--- config.mk ---
export PLATFORM = ihp-sg13g2
export DESIGN_NAME = piso_tx_sched_flat
export DESIGN_NICKNAME = d
export VERILOG_FILES = /design/src/rtl/piso_tx_sched_if.sv /design/src/rtl/piso_tx_sched.sv /design/src/flat_wrapper.sv
export SDC_FILE = /design/constraint.sdc
export NUM_CORES = 1
export LEC_CHECK = 0
export BUFFER_PORTS_ARGS = -buffer_cell sg13g2_buf_2
export CORE_AREA = 18 18 81 84
export CTS_CLUSTER_SIZE = 7
export DETAILED_ROUTE_END_ITERATION = 12
export DIE_AREA = 0 0 99 102
export PLACE_DENSITY = 0.52
export SLEW_MARGIN = 20
export SYNTH_ARGS = -nofsm -noshare
export SYNTH_HDL_FRONTEND = slang
export SYNTH_SLANG_ARGS = --single-unit
--- constraint.sdc ---
create_clock -name clk -period 1.1 [get_ports clk]
set_input_delay 0.055 -clock clk [delete_from_list [all_inputs] [get_ports clk]]
set_output_delay 0.055 -clock clk [all_outputs]
set_load 0.005 [all_outputs]
--- src/rtl/piso_tx_sched_if.sv ---
// piso_tx_sched_if: bundle between the requester blocks, the scheduler and
// the external parallel-in/serial-out shifter.
//
// Handshake: req[i] is a level request. The scheduler samples req only while
// idle. ack pulses for exactly one cycle, in the cycle after the winner's word
// was captured, with gnt naming the winner. After that ack, the requester may
// drop req or change data_in without disturbing the frame in flight. gnt
// stays one-hot until the last bit has been shifted out.
//
// Signals:
//   req      N        request per requester (level)
//   data_in  N*W      requester words; requester i on bits [i*W +: W]
//   gnt      N        one-hot grant, held through LOAD and SHIFT
//   ack      1        one-cycle grant pulse
//   pl       1        shifter parallel-load strobe (1 = load, 0 = shift)
//   a        W        word presented to the shifter
//   frame    1        shifter output carries a valid bit
//   bit_idx  clog2(W) index of the bit on the shifter output, MSB first
//   done     1        one-cycle pulse on the last bit
//   busy     1        scheduler not idle
interface piso_tx_sched_if #(
  parameter int N = 2,
  parameter int W = 4
);
  localparam int BW = (W > 1) ? $clog2(W) : 1;

  logic [N-1:0]   req;
  logic [N*W-1:0] data_in;
  logic [N-1:0]   gnt;
  logic           ack;
  logic           pl;
  logic [W-1:0]   a;
  logic           frame;
  logic [BW-1:0]  bit_idx;
  logic           done;
  logic           busy;

  // Requester / environment side.
  modport master (
    output req, data_in,
    input  gnt, ack, pl, a, frame, bit_idx, done, busy
  );

  // Scheduler side.
  modport slave (
    input  req, data_in,
    output gnt, ack, pl, a, frame, bit_idx, done, busy
  );
endinterface

--- src/rtl/piso_tx_sched.sv ---
// piso_tx_sched: round-robin scheduler sharing one external W-bit PISO
// shifter among N requesters. It grants one requester at a time, latches the
// winner's word, strobes the shifter load, counts W serial bit times and then
// holds off for GAP guard cycles before serving the next request.
//
// Ports:
//   clk        system clock, rising edge
//   rst        asynchronous, active-high reset
//   bus        piso_tx_sched_if.slave (req/data_in in; gnt/ack/pl/a/frame/
//              bit_idx/done/busy out)
//   fsm_state  current FSM state encoding (IDLE=0, LOAD=1, SHIFT=2, GUARD=3)
//
// Every output is decoded from registers only, so nothing on the shifter
// side depends combinationally on req or data_in.
module piso_tx_sched #(
  parameter int N   = 2,
  parameter int W   = 4,
  parameter int GAP = 1
) (
  input  logic              clk,
  input  logic              rst,
  piso_tx_sched_if.slave    bus,
  output logic [1:0]        fsm_state
);
  localparam int PW = (N > 1) ? $clog2(N) : 1;
  localparam int BW = (W > 1) ? $clog2(W) : 1;

  typedef enum logic [1:0] {
    IDLE  = 2'd0,
    LOAD  = 2'd1,
    SHIFT = 2'd2,
    GUARD = 2'd3
  } state_t;

  state_t        state, state_next;
  logic [PW-1:0] ptr;
  logic [PW-1:0] win;
  logic          found;
  logic [W-1:0]  word;
  logic [BW-1:0] cnt;
  logic [3:0]    gap_cnt;
  logic          last_bit;

  assign last_bit = (cnt == BW'(W - 1));

  // Round-robin search starting just after the last winner; the last winner
  // is visited last, so it only wins again when nobody else is asking.
  always_comb begin
    found = 1'b0;
    win   = ptr;
    for (int i = 1; i <= N; i++) begin
      int idx;
      idx = int'(ptr) + i;
      if (idx >= N) idx = idx - N;
      if (!found && bus.req[PW'(idx)]) begin
        found = 1'b1;
        win   = PW'(idx);
      end
    end
  end

  always_ff @(posedge clk or posedge rst) begin
    if (rst) state <= IDLE;
    else     state <= state_next;
  end

  always_comb begin
    state_next = state;
    case (state)
      IDLE:  if (found) state_next = LOAD;
      LOAD:  state_next = SHIFT;
      SHIFT: if (last_bit) state_next = (GAP > 0) ? GUARD : IDLE;
      GUARD: if (gap_cnt == 4'(GAP - 1)) state_next = IDLE;
      default: state_next = IDLE;
    endcase
  end

  // Datapath: the pointer and word change only on a capture in IDLE, so a
  // frame in flight is immune to later req/data_in activity.
  always_ff @(posedge clk or posedge rst) begin
    if (rst) begin
      ptr     <= PW'(N - 1);
      word    <= '0;
      cnt     <= '0;
      gap_cnt <= '0;
    end else begin
      case (state)
        IDLE: begin
          cnt     <= '0;
          gap_cnt <= '0;
          if (found) begin
            ptr  <= win;
            word <= bus.data_in[int'(win)*W +: W];
          end
        end
        LOAD:  cnt <= '0;
        SHIFT: cnt <= last_bit ? '0 : cnt + 1'b1;
        GUARD: gap_cnt <= gap_cnt + 1'b1;
        default: cnt <= '0;
      endcase
    end
  end

  assign bus.pl      = (state == LOAD);
  assign bus.ack     = (state == LOAD);
  assign bus.frame   = (state == SHIFT);
  assign bus.busy    = (state != IDLE);
  assign bus.done    = (state == SHIFT) && last_bit;
  assign bus.bit_idx = (state == SHIFT) ? (BW'(W - 1) - cnt) : '0;
  assign bus.gnt     = ((state == LOAD) || (state == SHIFT)) ? (N'(1) << ptr) : '0;
  assign bus.a       = word;
  assign fsm_state   = state;
endmodule

--- src/flat_wrapper.sv ---
// flat-port wrapper written by rule: the top's interface ports become plain ports
module piso_tx_sched_flat 
#(
  parameter int N   = 2,
  parameter int W   = 4,
  parameter int GAP = 1
)
  (clk, rst, fsm_state, bus_req, bus_data_in, bus_gnt, bus_ack, bus_pl, bus_a, bus_frame, bus_bit_idx, bus_done, bus_busy);
  piso_tx_sched_if #(.N(N), .W(W)) bus_i ();
  input  logic clk;
  input  logic rst;
  output logic [1:0] fsm_state;
  input wire logic [$bits(bus_i.req)-1:0] bus_req;
  input wire logic [$bits(bus_i.data_in)-1:0] bus_data_in;
  output wire logic [$bits(bus_i.gnt)-1:0] bus_gnt;
  output wire logic [$bits(bus_i.ack)-1:0] bus_ack;
  output wire logic [$bits(bus_i.pl)-1:0] bus_pl;
  output wire logic [$bits(bus_i.a)-1:0] bus_a;
  output wire logic [$bits(bus_i.frame)-1:0] bus_frame;
  output wire logic [$bits(bus_i.bit_idx)-1:0] bus_bit_idx;
  output wire logic [$bits(bus_i.done)-1:0] bus_done;
  output wire logic [$bits(bus_i.busy)-1:0] bus_busy;
  assign bus_i.req = bus_req;
  assign bus_i.data_in = bus_data_in;
  assign bus_gnt = bus_i.gnt;
  assign bus_ack = bus_i.ack;
  assign bus_pl = bus_i.pl;
  assign bus_a = bus_i.a;
  assign bus_frame = bus_i.frame;
  assign bus_bit_idx = bus_i.bit_idx;
  assign bus_done = bus_i.done;
  assign bus_busy = bus_i.busy;
  piso_tx_sched #(.N(N), .W(W), .GAP(GAP)) u_core (.clk(clk), .rst(rst), .bus(bus_i), .fsm_state(fsm_state));
endmodule
# == Word-level counts from Yosys, hierarchy flattened ==
# Cells that the tools add are included.
# op_classes
addsub,7
order_cmp,4
eq_ne,7
shifts,2
n_mux,19
n_reduce_logical,12
# ops
op,n
two-way mux 2 bit,6
two-way mux 1 bit,10
case mux 2 bit (4 select lines),1
case mux 4 bit (2 select lines),1
variable part select 8 x 4 -> 4 bit,1
"equality test 2 bit, second input constant",3
"< comparator 1 x 3 -> 1 bit, second input constant",2
"!= test 2 x 1 -> 1 bit, second input constant",3
nonzero test 2 bit,3
"adder 4 x 1 -> 4 bit, second input constant",1
zero test 4 bit,1
case mux 2 bit (2 select lines),1
"adder 1 x 2 -> 3 bit, second input constant",1
"greater-or-equal comparator 3 x 2 -> 1 bit, second input constant",1
AND reduction 3 bit,1
"adder 1 x 1 -> 2 bit, second input constant",1
"adder 2 x 1 -> 2 bit, second input constant",1
"equality test 2 x 1 -> 1 bit, second input constant",1
"greater-or-equal comparator 2 bit, second input constant",1
logical AND 1 bit,2
zero test 2 bit,1
AND reduction 2 bit,1
OR reduction 2 bit,1
"<< shifter 1 x 1 -> 2 bit, first input constant",1
4 further kinds,5
# word_totals
register_bits,13
in_bits,12
output_inout_bits,15
elab_cells,56

# == Depth between registers and ports, before layout ==
# Gate-level depths: netlist (run 1).
# logic_depth
ltp_word,12
mapped_depth,5
mapped_depth_nobuf,4

# == Worst setup path before layout (run 1) ==
# Ideal clock, no wire load.
# synth_path
kind,reg-to-reg
start,reg u_core.gap_cnt[0]
end,"reg u_core.state[0], in the netlist u_core.fsm_state[0]"
setup_time_ps,119
t_arrival_ps,563
required_ps,981
slack_ps,419
stages_incl_launch_ff,4
path_buffers,0
period_less_slack_ps,681
path_cell_list,dfrbpq_1 > nor4_1 > nor2_1 > a21o_1
# synth_via
elab_chain_cells,3
# synth_rtl
element,line_no,source
start: declaration,piso_tx_sched.sv:41,logic [3:0] gap_cnt;
start signal: assignment,piso_tx_sched.sv:98,GUARD: gap_cnt <= gap_cnt + 1'b1;
zero test 4 bit,piso_tx_sched.sv:73,GUARD: if (gap_cnt == 4'(GAP - 1)) state_next = IDLE;
!= test 2 x 1 -> 1 bit (no line),-,
AND reduction 3 bit (no line),-,
end signal: assignment,piso_tx_sched.sv:64,else state <= state_next;
end: declaration,piso_tx_sched.sv:35,"state_t state, state_next;"
# Every way passes these cells.
# A chain may end at the register's enable or synchronous reset.

# == Worst setup path after layout (run 1) ==
# layout_path
start,"reg u_core.state[1], in the netlist u_core.fsm_state[1]"
end,out bus_done
# layout_via
elab_chain_cells,2
# layout_rtl
element,line_no,source
equality test 2 bit,piso_tx_sched.sv:108,assign bus.done = (state == SHIFT) && last_bit;
logical AND 1 bit,piso_tx_sched.sv:108,
end: declaration,flat_wrapper.sv:21,output wire logic [$bits(bus_i.done)-1:0] bus_done;
# Every way passes these cells.

==> results of run 1 <==
-- layout by cell type, fill, tap and decap left out, drive strengths merged --
cell,n
a21o,1
a21oi,3
and2,2
and3,1
buf,34
dfrbpq,13
inv,6
mux2,9
nand2,5
nand2b,2
nand3,6
nand4,2
nor2,7
nor2b,6
nor3,1
nor4,1
o21ai,3
xnor2,2
xor2,1
-- path summary, 6_finish.rpt --
kind | to | slack [ps]
max in group asynchronous | u_core.bus.a[0] | 690
min reg2reg | u_core.bus.a[0] | 330
max reg2reg | u_core.gap_cnt[3] | 280
min | u_core.ptr | 130
max | bus_done | 150
min in group asynchronous | u_core.bus.a[3] | 200
-- final cells by class --
cell class	count	area share
clock buffer	3	0.01769
clock inverter	1	0.003538
inverter	5	0.01887
multi-input combinational	52	0.3691
sequential	13	0.4139
timing repair buffer	31	0.1769
-- registers in the layout (all words and copies together), names as in the netlist --
register          count
u_core.bus.a          4
u_core.gap_cnt        4
u_core.cnt            2
u_core.fsm_state      2
u_core.ptr            1
-- cells by family (layout without fill, tap and decap cells) --
family                    Yosys count  after routing  synth area share
DFF                                13             13            0.4965
buffers and inverters               9             40           0.06082
xor gates and xnor gates            3              3           0.03395
AOI/OAI and AO/OA                   7              7           0.05233
muxes                               9              9            0.1273
and+or+nand+nor                    33             33            0.2291
-- stage by stage --
stage / worst slack (ps) / utilization / instances
global placement: 308.4 / 0.3756 / 101
detailed placement: 305.9 / 0.3756 / 101
global route: 9.184 / 0.3837 / 105
floorplan: 418.5 / - / 74
finish: 149.4 / 0.3837 / 105
CTS: 130.8 / 0.3837 / 105
-- worst max-delay path: stages (launching register included) --
cell and delay, ps:
dfrbpq_1 280, nand2b_1 140, inv_2 80, and3_1 140, buf_2 80
-- cells in the mapped netlist --
cell type,instances,area share
nand4_1,2,0.017
buf_1,1,0.0057
a21o_1,1,0.0099
mux2_1,9,0.13
and3_1,1,0.0099
buf_2,2,0.014
a21oi_1,3,0.021
nor4_1,1,0.0085
o21ai_1,3,0.021
nand2_1,4,0.023
xor2_1,1,0.011
nor2_2,1,0.0085
dfrbpq_1,13,0.50
nand3_1,6,0.042
nor2_1,6,0.034
nor3_1,1,0.0071
xnor2_1,2,0.023
inv_1,4,0.017
nand2_2,1,0.0085
nor2b_1,6,0.042
nand2b_1,2,0.014
inv_2,1,0.0057
and2_1,2,0.014
buf_8,1,0.018
-- power by group through the flow --
stage	registers (uW)	logic (uW)	clock network, uW
floorplan	1000	482	0
detailed placement	1050	700	0
finish	1040	691	153
global route	1060	778	172
global placement	1050	704	0
CTS	1040	703	158
-- per-layer routing --
layer	vias up	GRT usage
Metal4	0	0
Metal5	-	0
Metal2	267	0.07475
Metal3	10	0.06243
Metal1	320	-
==> metrics.md, run 1 <==
| Metric | Value |
|---|---|
| Status | `complete, no violations` |
| Hold slack | `127.6 ps` |
| Post-CTS Setup Inserts | `0` |
| Antenna Nets Post-Route | `0` |
| CP Class | `reg -> out` |
| Internal | `1353 uW` |
| GRT Util Overall | `0.03411` |
| Yosys warning total | `1` |
| Critical Path End Type | `output pin` |
| CTS tree | `done` |
| Clk slew on worst S/H paths | `80 ps` |
| Max Clock Freq | `1052 MHz` |
| Vias per cell | `5.686` |
| Routed Metal4 length | `26 microns` |
| PwrDens | `1222 nW/um^2` |
| Clock Latency Late Sink | `170 ps` |
| Max-slew violation count | `0` |
| Metal2 Wirelength | `1113 microns` |
| Worst Hold Launch | `bus_req[0]` |
| Root Buffer | `buf_2` |
| Tightest Pin Transition | `207.2 ps` |
| Syn_nets | `86` |
| Critical R2R Launch | `u_core.fsm_state[1]` |
| Min-Delay Path Depth | `3` |
| GPL Wtd Cong | `0.4805` |
| Ports | `27` |
| Detailed-route wire length per cell | `22.52 microns` |
| Largest net degree at the start of global routing | `9` |
| Site Rows | `17` |
| Layout area overhead | `19.94%` |
| Static Leakage | `0.1612 uW` |
| Worst-path maximum fanout | `8` |
| Worst Setup SP | `u_core.fsm_state[1]` |
| Top layer in use | `Metal4` |
| Num Clock Sinks | `13` |
| Worst Path Required | `1040 ps` |
| Setup violations, final | `0` |
| Clock share of power | `0.081` |
| Die area | `10100 sq um` |
| Diodes inserted | `0` |
| CTS resizes | `0` |
| Number of port buffers | `25` |
| Combinational power share | `0.367` |
| Count of max-cap constraint violations | `0` |
| Seq/Total Area, Yosys | `0.4965` |
| Die Span X | `99 microns` |
| Vias post-DR | `597` |
| Fraction of layout cells with a size suffix above 1 | `0.3048` |
| Total congestion overflow | `0` |
| Die height | `102 microns` |
| First drt pass iteration count | `4` |
| H-tree depth | `1` |
| Post-Route WL | `2365 microns` |
| Vias in the first global route | `625` |
| Final std cell area, no fill | `1539 sq um` |
| Worst R2R Path Depth | `4` |
| Fillers | `261` |
| Crit share post-route | `0.8642` |
| Core Box Area | `4010 sq um` |
| Initial DRC Count | `30` |
| Count of unique library cells instantiated by Yosys | `24` |
| Synth Register Bits | `13` |
| CTS Buf Count | `3` |
| Tmin final | `950.6 ps` |
| Final Total Pwr | `1881 uW` |
| Syn avg cell area | `17.33 sq um` |
| Critical Path AT | `900 ps` |
| Switching share of power | `0.2804` |
| Max-fanout violation count | `0` |
| Hpwl dp | `1910 microns` |
| Seq. cell area | `636.9 sq um` |
| Final Hold Vio Count | `0` |
| Reg power frac | `0.552` |
| Setup Skew | `4.019 ps` |
| Setup crit start kind | `register` |
| N_taps | `0` |
| CTS Buffer Depth | `2` |
| Peak supply drop | `2791 uV` |
| Global-route wire length before repair | `3736 microns` |
| Rel. slew slack | `0.9174` |
| Hold Crit Class | `in -> reg` |
| Setup_tns | `0 ps` |
| Wire length on Metal3 | `1225 microns` |
| Initial antenna violation count | `0` |
| DRC viols | `0` |
| RSZ-0062 raised after global routing | `false` |
| Initial Util | `0.3199` |
| Area after DPL | `1506 sq um` |
| Hold-fix buffers, CTS | `0` |
| Multi-input logic area | `567.9 sq um` |
| Nets@finish | `118` |
| Sw power | `527.3 uW` |
| Post-Syn Instances | `74` |
| Cell area after synthesis | `1283 sq um` |
Power figures use the tool's default switching activity.
==> run 2, diff against run 1 <==
--- a/config.mk
+++ b/config.mk
@@ -11,6 +11,7 @@
 export DETAILED_ROUTE_END_ITERATION = 12
 export DIE_AREA = 0 0 99 102
 export PLACE_DENSITY = 0.52
+export REMOVE_ABC_BUFFERS = 1
 export SLEW_MARGIN = 20
 export SYNTH_ARGS = -nofsm -noshare
 export SYNTH_HDL_FRONTEND = slang
==> metrics.md, run 2 (synthesis gave the netlist of run 1 again) <==
| Metric | Value |
|---|---|
| Static Leakage | `0.1626 uW (+0.84%)` |
| Setup Skew | `8.374 ps (+4.355 ps)` |
| Diodes inserted | `0 (unchanged)` |
| H-tree depth | `1 (unchanged)` |
| Post-CTS Setup Inserts | `0 (unchanged)` |
| Post-Route WL | `2346 microns (-0.80%)` |
| Tightest Pin Transition | `217.1 ps (+9.898 ps)` |
| Max-slew violation count | `0 (unchanged)` |
| Clk slew on worst S/H paths | `80 ps (about the same)` |
| Vias in the first global route | `641 (+2.6%)` |
| Core Box Area | `4010 sq um (unchanged)` |
| Commonest non-fill, non-tap cells in the layout | `buf_2, dfrbpq_1, mux2_1` |
| Hpwl dp | `1907 microns (-0.20%)` |
| Tmin final | `928.6 ps (-22.06 ps)` |
| Seq. cell area | `636.9 sq um (unchanged)` |
| Die height | `102 microns (unchanged)` |
| Site Rows | `17 (unchanged)` |
| First drt pass iteration count | `4 (unchanged)` |
| Number of port buffers | `25 (unchanged)` |
| Hold-fix buffers, CTS | `0 (unchanged)` |
| GPL Wtd Cong | `0.4707 (-2.0%)` |
| Clock Latency Late Sink | `180 ps (about the same)` |
| Setup_tns | `0 ps (unchanged)` |
| Setup violations, final | `0 (unchanged)` |
| Peak supply drop | `4022 uV (+44%)` |
| CTS Buf Count | `3 (unchanged)` |
| Critical Path AT | `870 ps (-30 ps)` |
| Fraction of layout cells with a size suffix above 1 | `0.3107 (+0.005918)` |
| Critical Path End Type | `output pin` |
| Crit share post-route | `0.8442 (-0.02006)` |
| Initial Util | `0.3199 (unchanged)` |
| Commonest non-fill, non-tap cell in the layout | `buf_2` |
| CTS resizes | `0 (unchanged)` |
| CTS tree | `done` |
| Worst Path Required | `1040 ps (about the same)` |
| Hold Crit Class | `in -> reg` |
| Die Span X | `99 microns (unchanged)` |
| Final std cell area, no fill | `1524 sq um (-0.94%)` |
| Initial DRC Count | `50 (+67%)` |
| Vias per cell | `5.612 (-1.3%)` |
| Total congestion overflow | `0 (unchanged)` |
| Detailed-route wire length per cell | `22.78 microns (+1.1%)` |
| Setup crit start kind | `register` |
| DRC viols | `0 (unchanged)` |
| N_taps | `0 (unchanged)` |
| GRT Util Overall | `0.03463 (+0.0005215)` |
| Global-route wire length before repair | `3837 microns (+2.7%)` |
| Status | `complete, no violations` |
| Max Clock Freq | `1077 MHz (+2.4%)` |
| Num Clock Sinks | `13 (unchanged)` |
| Area after DPL | `1491 sq um (-0.96%)` |
| CP Class | `reg -> out` |
| Multi-input logic area | `567.9 sq um (unchanged)` |
| Ports | `27 (unchanged)` |
| CTS Buffer Depth | `2 (unchanged)` |
| PwrDens | `1226 nW/um^2 (+0.26%)` |
| Initial antenna violation count | `0 (unchanged)` |
| Max-fanout violation count | `0 (unchanged)` |
| Largest net degree at the start of global routing | `9 (unchanged)` |
| Antenna Nets Post-Route | `0 (unchanged)` |
| RSZ-0062 raised after global routing | `false` |
| Fillers | `260 (-0.38%)` |
| Layout area overhead | `18.81%` |
| Vias post-DR | `578 (-3.2%)` |
| Final Hold Vio Count | `0 (unchanged)` |
| Die area | `10100 sq um (unchanged)` |
| Worst-path maximum fanout | `8 (unchanged)` |
| Rel. slew slack | `0.9134 (-0.003947)` |
| Count of max-cap constraint violations | `0 (unchanged)` |
| Root Buffer | `buf_2` |
| Nets@finish | `116 (-1.7%)` |
-- run 2: cell types whose count changed in the layout (fill, tap and decap cells not counted), sizes merged --
cell and change:
buf -2
-- run 2: path summary, 6_finish.rpt --
| kind | start | endpoint | slack [ps] | cells after the start |
|---|---|---|---|---|
| min in group asynchronous | rst | u_core.cnt[0] | 230 | 2 |
| worst min register to register | u_core.bus.a[0] | u_core.bus.a[0] | 330 | 1 |
| max in group asynchronous | rst | u_core.bus.a[1] | 670 | 3 |
| worst max register to register | u_core.fsm_state[1] | u_core.gap_cnt[3] | 230 | 4 |
| worst max-delay path | u_core.fsm_state[0] | fsm_state[0] | 170 | 3 |
| worst min-delay path | bus_req[0] | u_core.ptr | 120 | 3 |
-- run 2: final cells by class --
cell class / instances / share of cell area
Clock buffer: 3 / 0.01786
Clock inverter: 1 / 0.003571
Inverter: 5 / 0.01905
Multi-Input combinational cell: 52 / 0.3726
Sequential cell: 13 / 0.4179
Timing Repair Buffer: 29 / 0.1690
-- run 2: routing by layer --
layer   routed length, microns  global-route usage
Metal3                    1220             0.06355
Metal5                       0                   0
Metal4                       0                   0
Metal2                    1125             0.07569
-- run 2: report_power, final --
group | internal (uW) | switching, uW
sequential | 900 | 136
combinational | 386 | 288
clock | 57.8 | 99.4
-- run 2: per-stage QoR --
step | setup WS [ps] | hold WS, ps | util | total power [uW] | std cells
2_1_floorplan | 334.8 | 200.7 | - | 1427 | 70
3_5_place_dp | 241.4 | 291.5 | 0.3719 | 1739 | 99
5_1_grt | 48.74 | 122.9 | 0.3801 | 2006 | 103
4_1_cts | 160.3 | 121.4 | 0.3801 | 1890 | 103
3_3_place_gp | 249.3 | 289.4 | 0.3719 | 1733 | 99
6_report | 171.4 | 120.0 | 0.3801 | 1868 | 103
-- run 2: worst max-delay path, stage by stage (launching register included) --
cell	delay [ps]
dfrbpq_1	280
buf_1	160
buf_1	150
buf_2	110
==> run 3, diff against run 2 <==
==> constraint.sdc (replaced) <==
create_clock -name clk -period 0.9 [get_ports clk]
set_input_delay 0.045 -clock clk [delete_from_list [all_inputs] [get_ports clk]]
set_output_delay 0.045 -clock clk [all_outputs]
set_load 0.005 [all_outputs]
==> metrics.md, run 3 (synthesis gave the netlist of run 1 again) <==
| Metric | Value |
|---|---|
| Status | `complete, no violations` |
| Clk slew on worst S/H paths | `80 ps (about the same)` |
| Core Box Area | `4010 sq um (unchanged)` |
| Setup crit start kind | `register` |
| Tightest Pin Transition | `225.1 ps (+8.005 ps)` |
| Num Clock Sinks | `13 (unchanged)` |
| Post-Route WL | `2476 microns (+5.5%)` |
| Vias post-DR | `614 (+6.2%)` |
| Clock share of power | `0.078 (-0.006)` |
| Detailed-route wire length per cell | `22.31 microns (-2.1%)` |
| Vias per cell | `5.532 (-1.4%)` |
| Min-Delay Path Depth | `3 (unchanged)` |
| Worst path cell trace | `buf_8, nand2b_1, inv_2, and3_1, buf_2` |
| CP Class | `reg -> out` |
| Site Rows | `17 (unchanged)` |
| Critical Path AT | `810 ps (-60 ps)` |
| Commonest non-fill, non-tap cells in the layout | `buf_2, dfrbpq_1, mux2_1` |
| Diodes inserted | `0 (unchanged)` |
| Nets@finish | `124 (+6.9%)` |
| Initial Util | `0.3199 (unchanged)` |
| Placed Instances | `101 (+2.0%)` |
| First drt pass iteration count | `4 (unchanged)` |
| Initial DRC Count | `59 (+18%)` |
| Total congestion overflow | `0 (unchanged)` |
| Setup violations, final | `0 (unchanged)` |
| CTS Buffer Depth | `2 (unchanged)` |
| Reg power frac | `0.518 (-0.037)` |
| Root Buffer | `buf_2` |
| Final Hold Vio Count | `0 (unchanged)` |
| H-tree depth | `1 (unchanged)` |
| Fraction of layout cells with a size suffix above 1 | `0.3604 (+0.04968)` |
| CTS Buf Count | `3 (unchanged)` |
| Slowest CP cell | `dfrbpq_2` |
| Number of port buffers | `25 (unchanged)` |
| Tmin final | `850.8 ps` |
| Max stage delay on crit path | `220 ps (-60 ps)` |
| Largest net degree at the start of global routing | `8 (-1)` |
| GRT Util Overall | `0.03536 (+0.0007301)` |
| GPL Wtd Cong | `0.4700 (-0.15%)` |
| Worst r2r dst | `u_core.bus.a[1]` |
| Worst reg-to-reg setup slack | `60 ps (-170 ps)` |
| Ports | `27 (unchanged)` |
| Sw power | `675.3 uW (+29%)` |
| Final Total Pwr | `2432 uW (+30%)` |
| N_taps | `0 (unchanged)` |
| Die area | `10100 sq um (unchanged)` |
| Initial antenna violation count | `0 (unchanged)` |
| RSZ-0062 raised after global routing | `true` |
| Layout Cells excl Fill | `111 (+7.8%)` |
| Die height | `102 microns (unchanged)` |
| Fillers | `262 (+0.77%)` |
| Min-Delay Endpoint | `u_core.ptr` |
| Worst R2R Path Depth | `4 (unchanged)` |
| Max Clock Freq | `1175 MHz` |
| DRC viols | `0 (unchanged)` |
| Worst Hold Launch | `bus_req[0]` |
| Commonest non-fill, non-tap cell in the layout | `buf_2` |
| Max-slew violation count | `0 (unchanged)` |
| Internal | `1757 uW (+31%)` |
| Crit share post-route | `0.9454` |
| Critical Path End Type | `output pin` |
| Antenna Nets Post-Route | `0 (unchanged)` |
| Hold-fix buffers, CTS | `0 (unchanged)` |
| PwrDens | `1493 nW/um^2 (+22%)` |
| Max-fanout violation count | `0 (unchanged)` |
| Die Span X | `99 microns (unchanged)` |
| Layout area overhead | `27.02%` |
| Count of max-cap constraint violations | `0 (unchanged)` |
| CTS tree | `done` |
| Clock Latency Late Sink | `180 ps (about the same)` |
| Worst Path Required | `850 ps (-190 ps)` |
| Setup Skew | `11.66 ps (+3.286 ps)` |
| Worst-path maximum fanout | `4 (-4)` |
| Global-route wire length before repair | `3945 microns (+2.8%)` |
| Rel. slew slack | `0.9102 (-0.003193)` |
| Combinational power share | `0.404 (+0.043)` |
| Peak supply drop | `8358 uV (+110%)` |
| Seq. cell area | `640.5 sq um (+0.57%)` |
| Hpwl dp | `1935 microns (+1.5%)` |
| Critical R2R Launch | `u_core.fsm_state[1]` |
| Vias in the first global route | `648 (+1.1%)` |
| Static Leakage | `0.1563 uW (-3.8%)` |
| Multi-input logic area | `575.2 sq um (+1.3%)` |
| Hold Crit Class | `in -> reg` |
| Switching share of power | `0.2777 (-0.002457)` |
==> run 3: cell count changes in the layout (fill, tap and decap cells not counted) <==
cell      before  now
buf_1          3    7
buf_2         29   31
buf_8          0    2
dfrbpq_1      13   11
dfrbpq_2       0    2
nor2_1         6    5
nor2_2         1    2
nor2b_1        6    5
nor2b_2        0    1
==> run 3: how the worst max path moves through the flow <==
stage / slack, ps / to / cells after the start / from
detailed placement: 100 / bus_done / 5 / u_core.fsm_state[1]
CTS: 5 / u_core.bus.a[1] / 4 / u_core.fsm_state[1]
finish: 50 / bus_done / 5 / u_core.fsm_state[1]
global placement: 100 / u_core.gap_cnt[2] / 4 / u_core.fsm_state[0]
floorplan: 130 / u_core.bus.a[0] / 3 / u_core.fsm_state[0]
global route: -20 / bus_done / 5 / u_core.fsm_state[1]
==> run 3: power groups by stage <==
stage	registers [uW]	logic [uW]	clock network, uW
5_1_grt	1280	1090	224
4_1_cts	1250	913	198
3_5_place_dp	1290	863	0
6_report	1260	982	191
3_3_place_gp	1280	857	0
2_1_floorplan	1280	464	0
==> run 3: cell type report <==
cell class	instances	share of cell area
timing repair buffer	37	0.2160
clock buffer	3	0.01670
multi-input combinational	52	0.3530
clock inverter	1	0.003341
sequential	13	0.3931
inverter	5	0.01782
==> run 3: through the flow <==
step	setup WS, ps	util	cell area (sq um)	TNS, ps	hold slack, ps
finish	49.17	0.4063	1629	0	105.6
global route	-18.70	0.4063	1629	-28.50	111.5
floorplan	134.8	-	1234	0	190.7
detailed placement	96.84	0.3796	1522	0	282.6
global placement	100.5	0.3796	1522	0	279.6
CTS	5.016	0.3919	1571	0	106.5
==> run 3: worst max-delay path: cells and delay by family (launching register included) <==
kind	cells	cell delay [ps]
DFF	1	220
buffers and inverters	3	210
and+or+nand+nor	2	200
==> run 3: per-layer routing <==
layer   global-route usage  routed length (microns)
Metal4                   0                       13
Metal3             0.06206                     1207
Metal2             0.08087                     1256
Metal5                   0                        0
==> run 3: what timing repair did <==
action / CTS / global route
setup endpoints to repair: 6 / 11
resized for setup: 1 / 7
pin swaps: 0 / 2
setup buffers: 2 / 4
endpoints found under the hold margin: 0 / 0
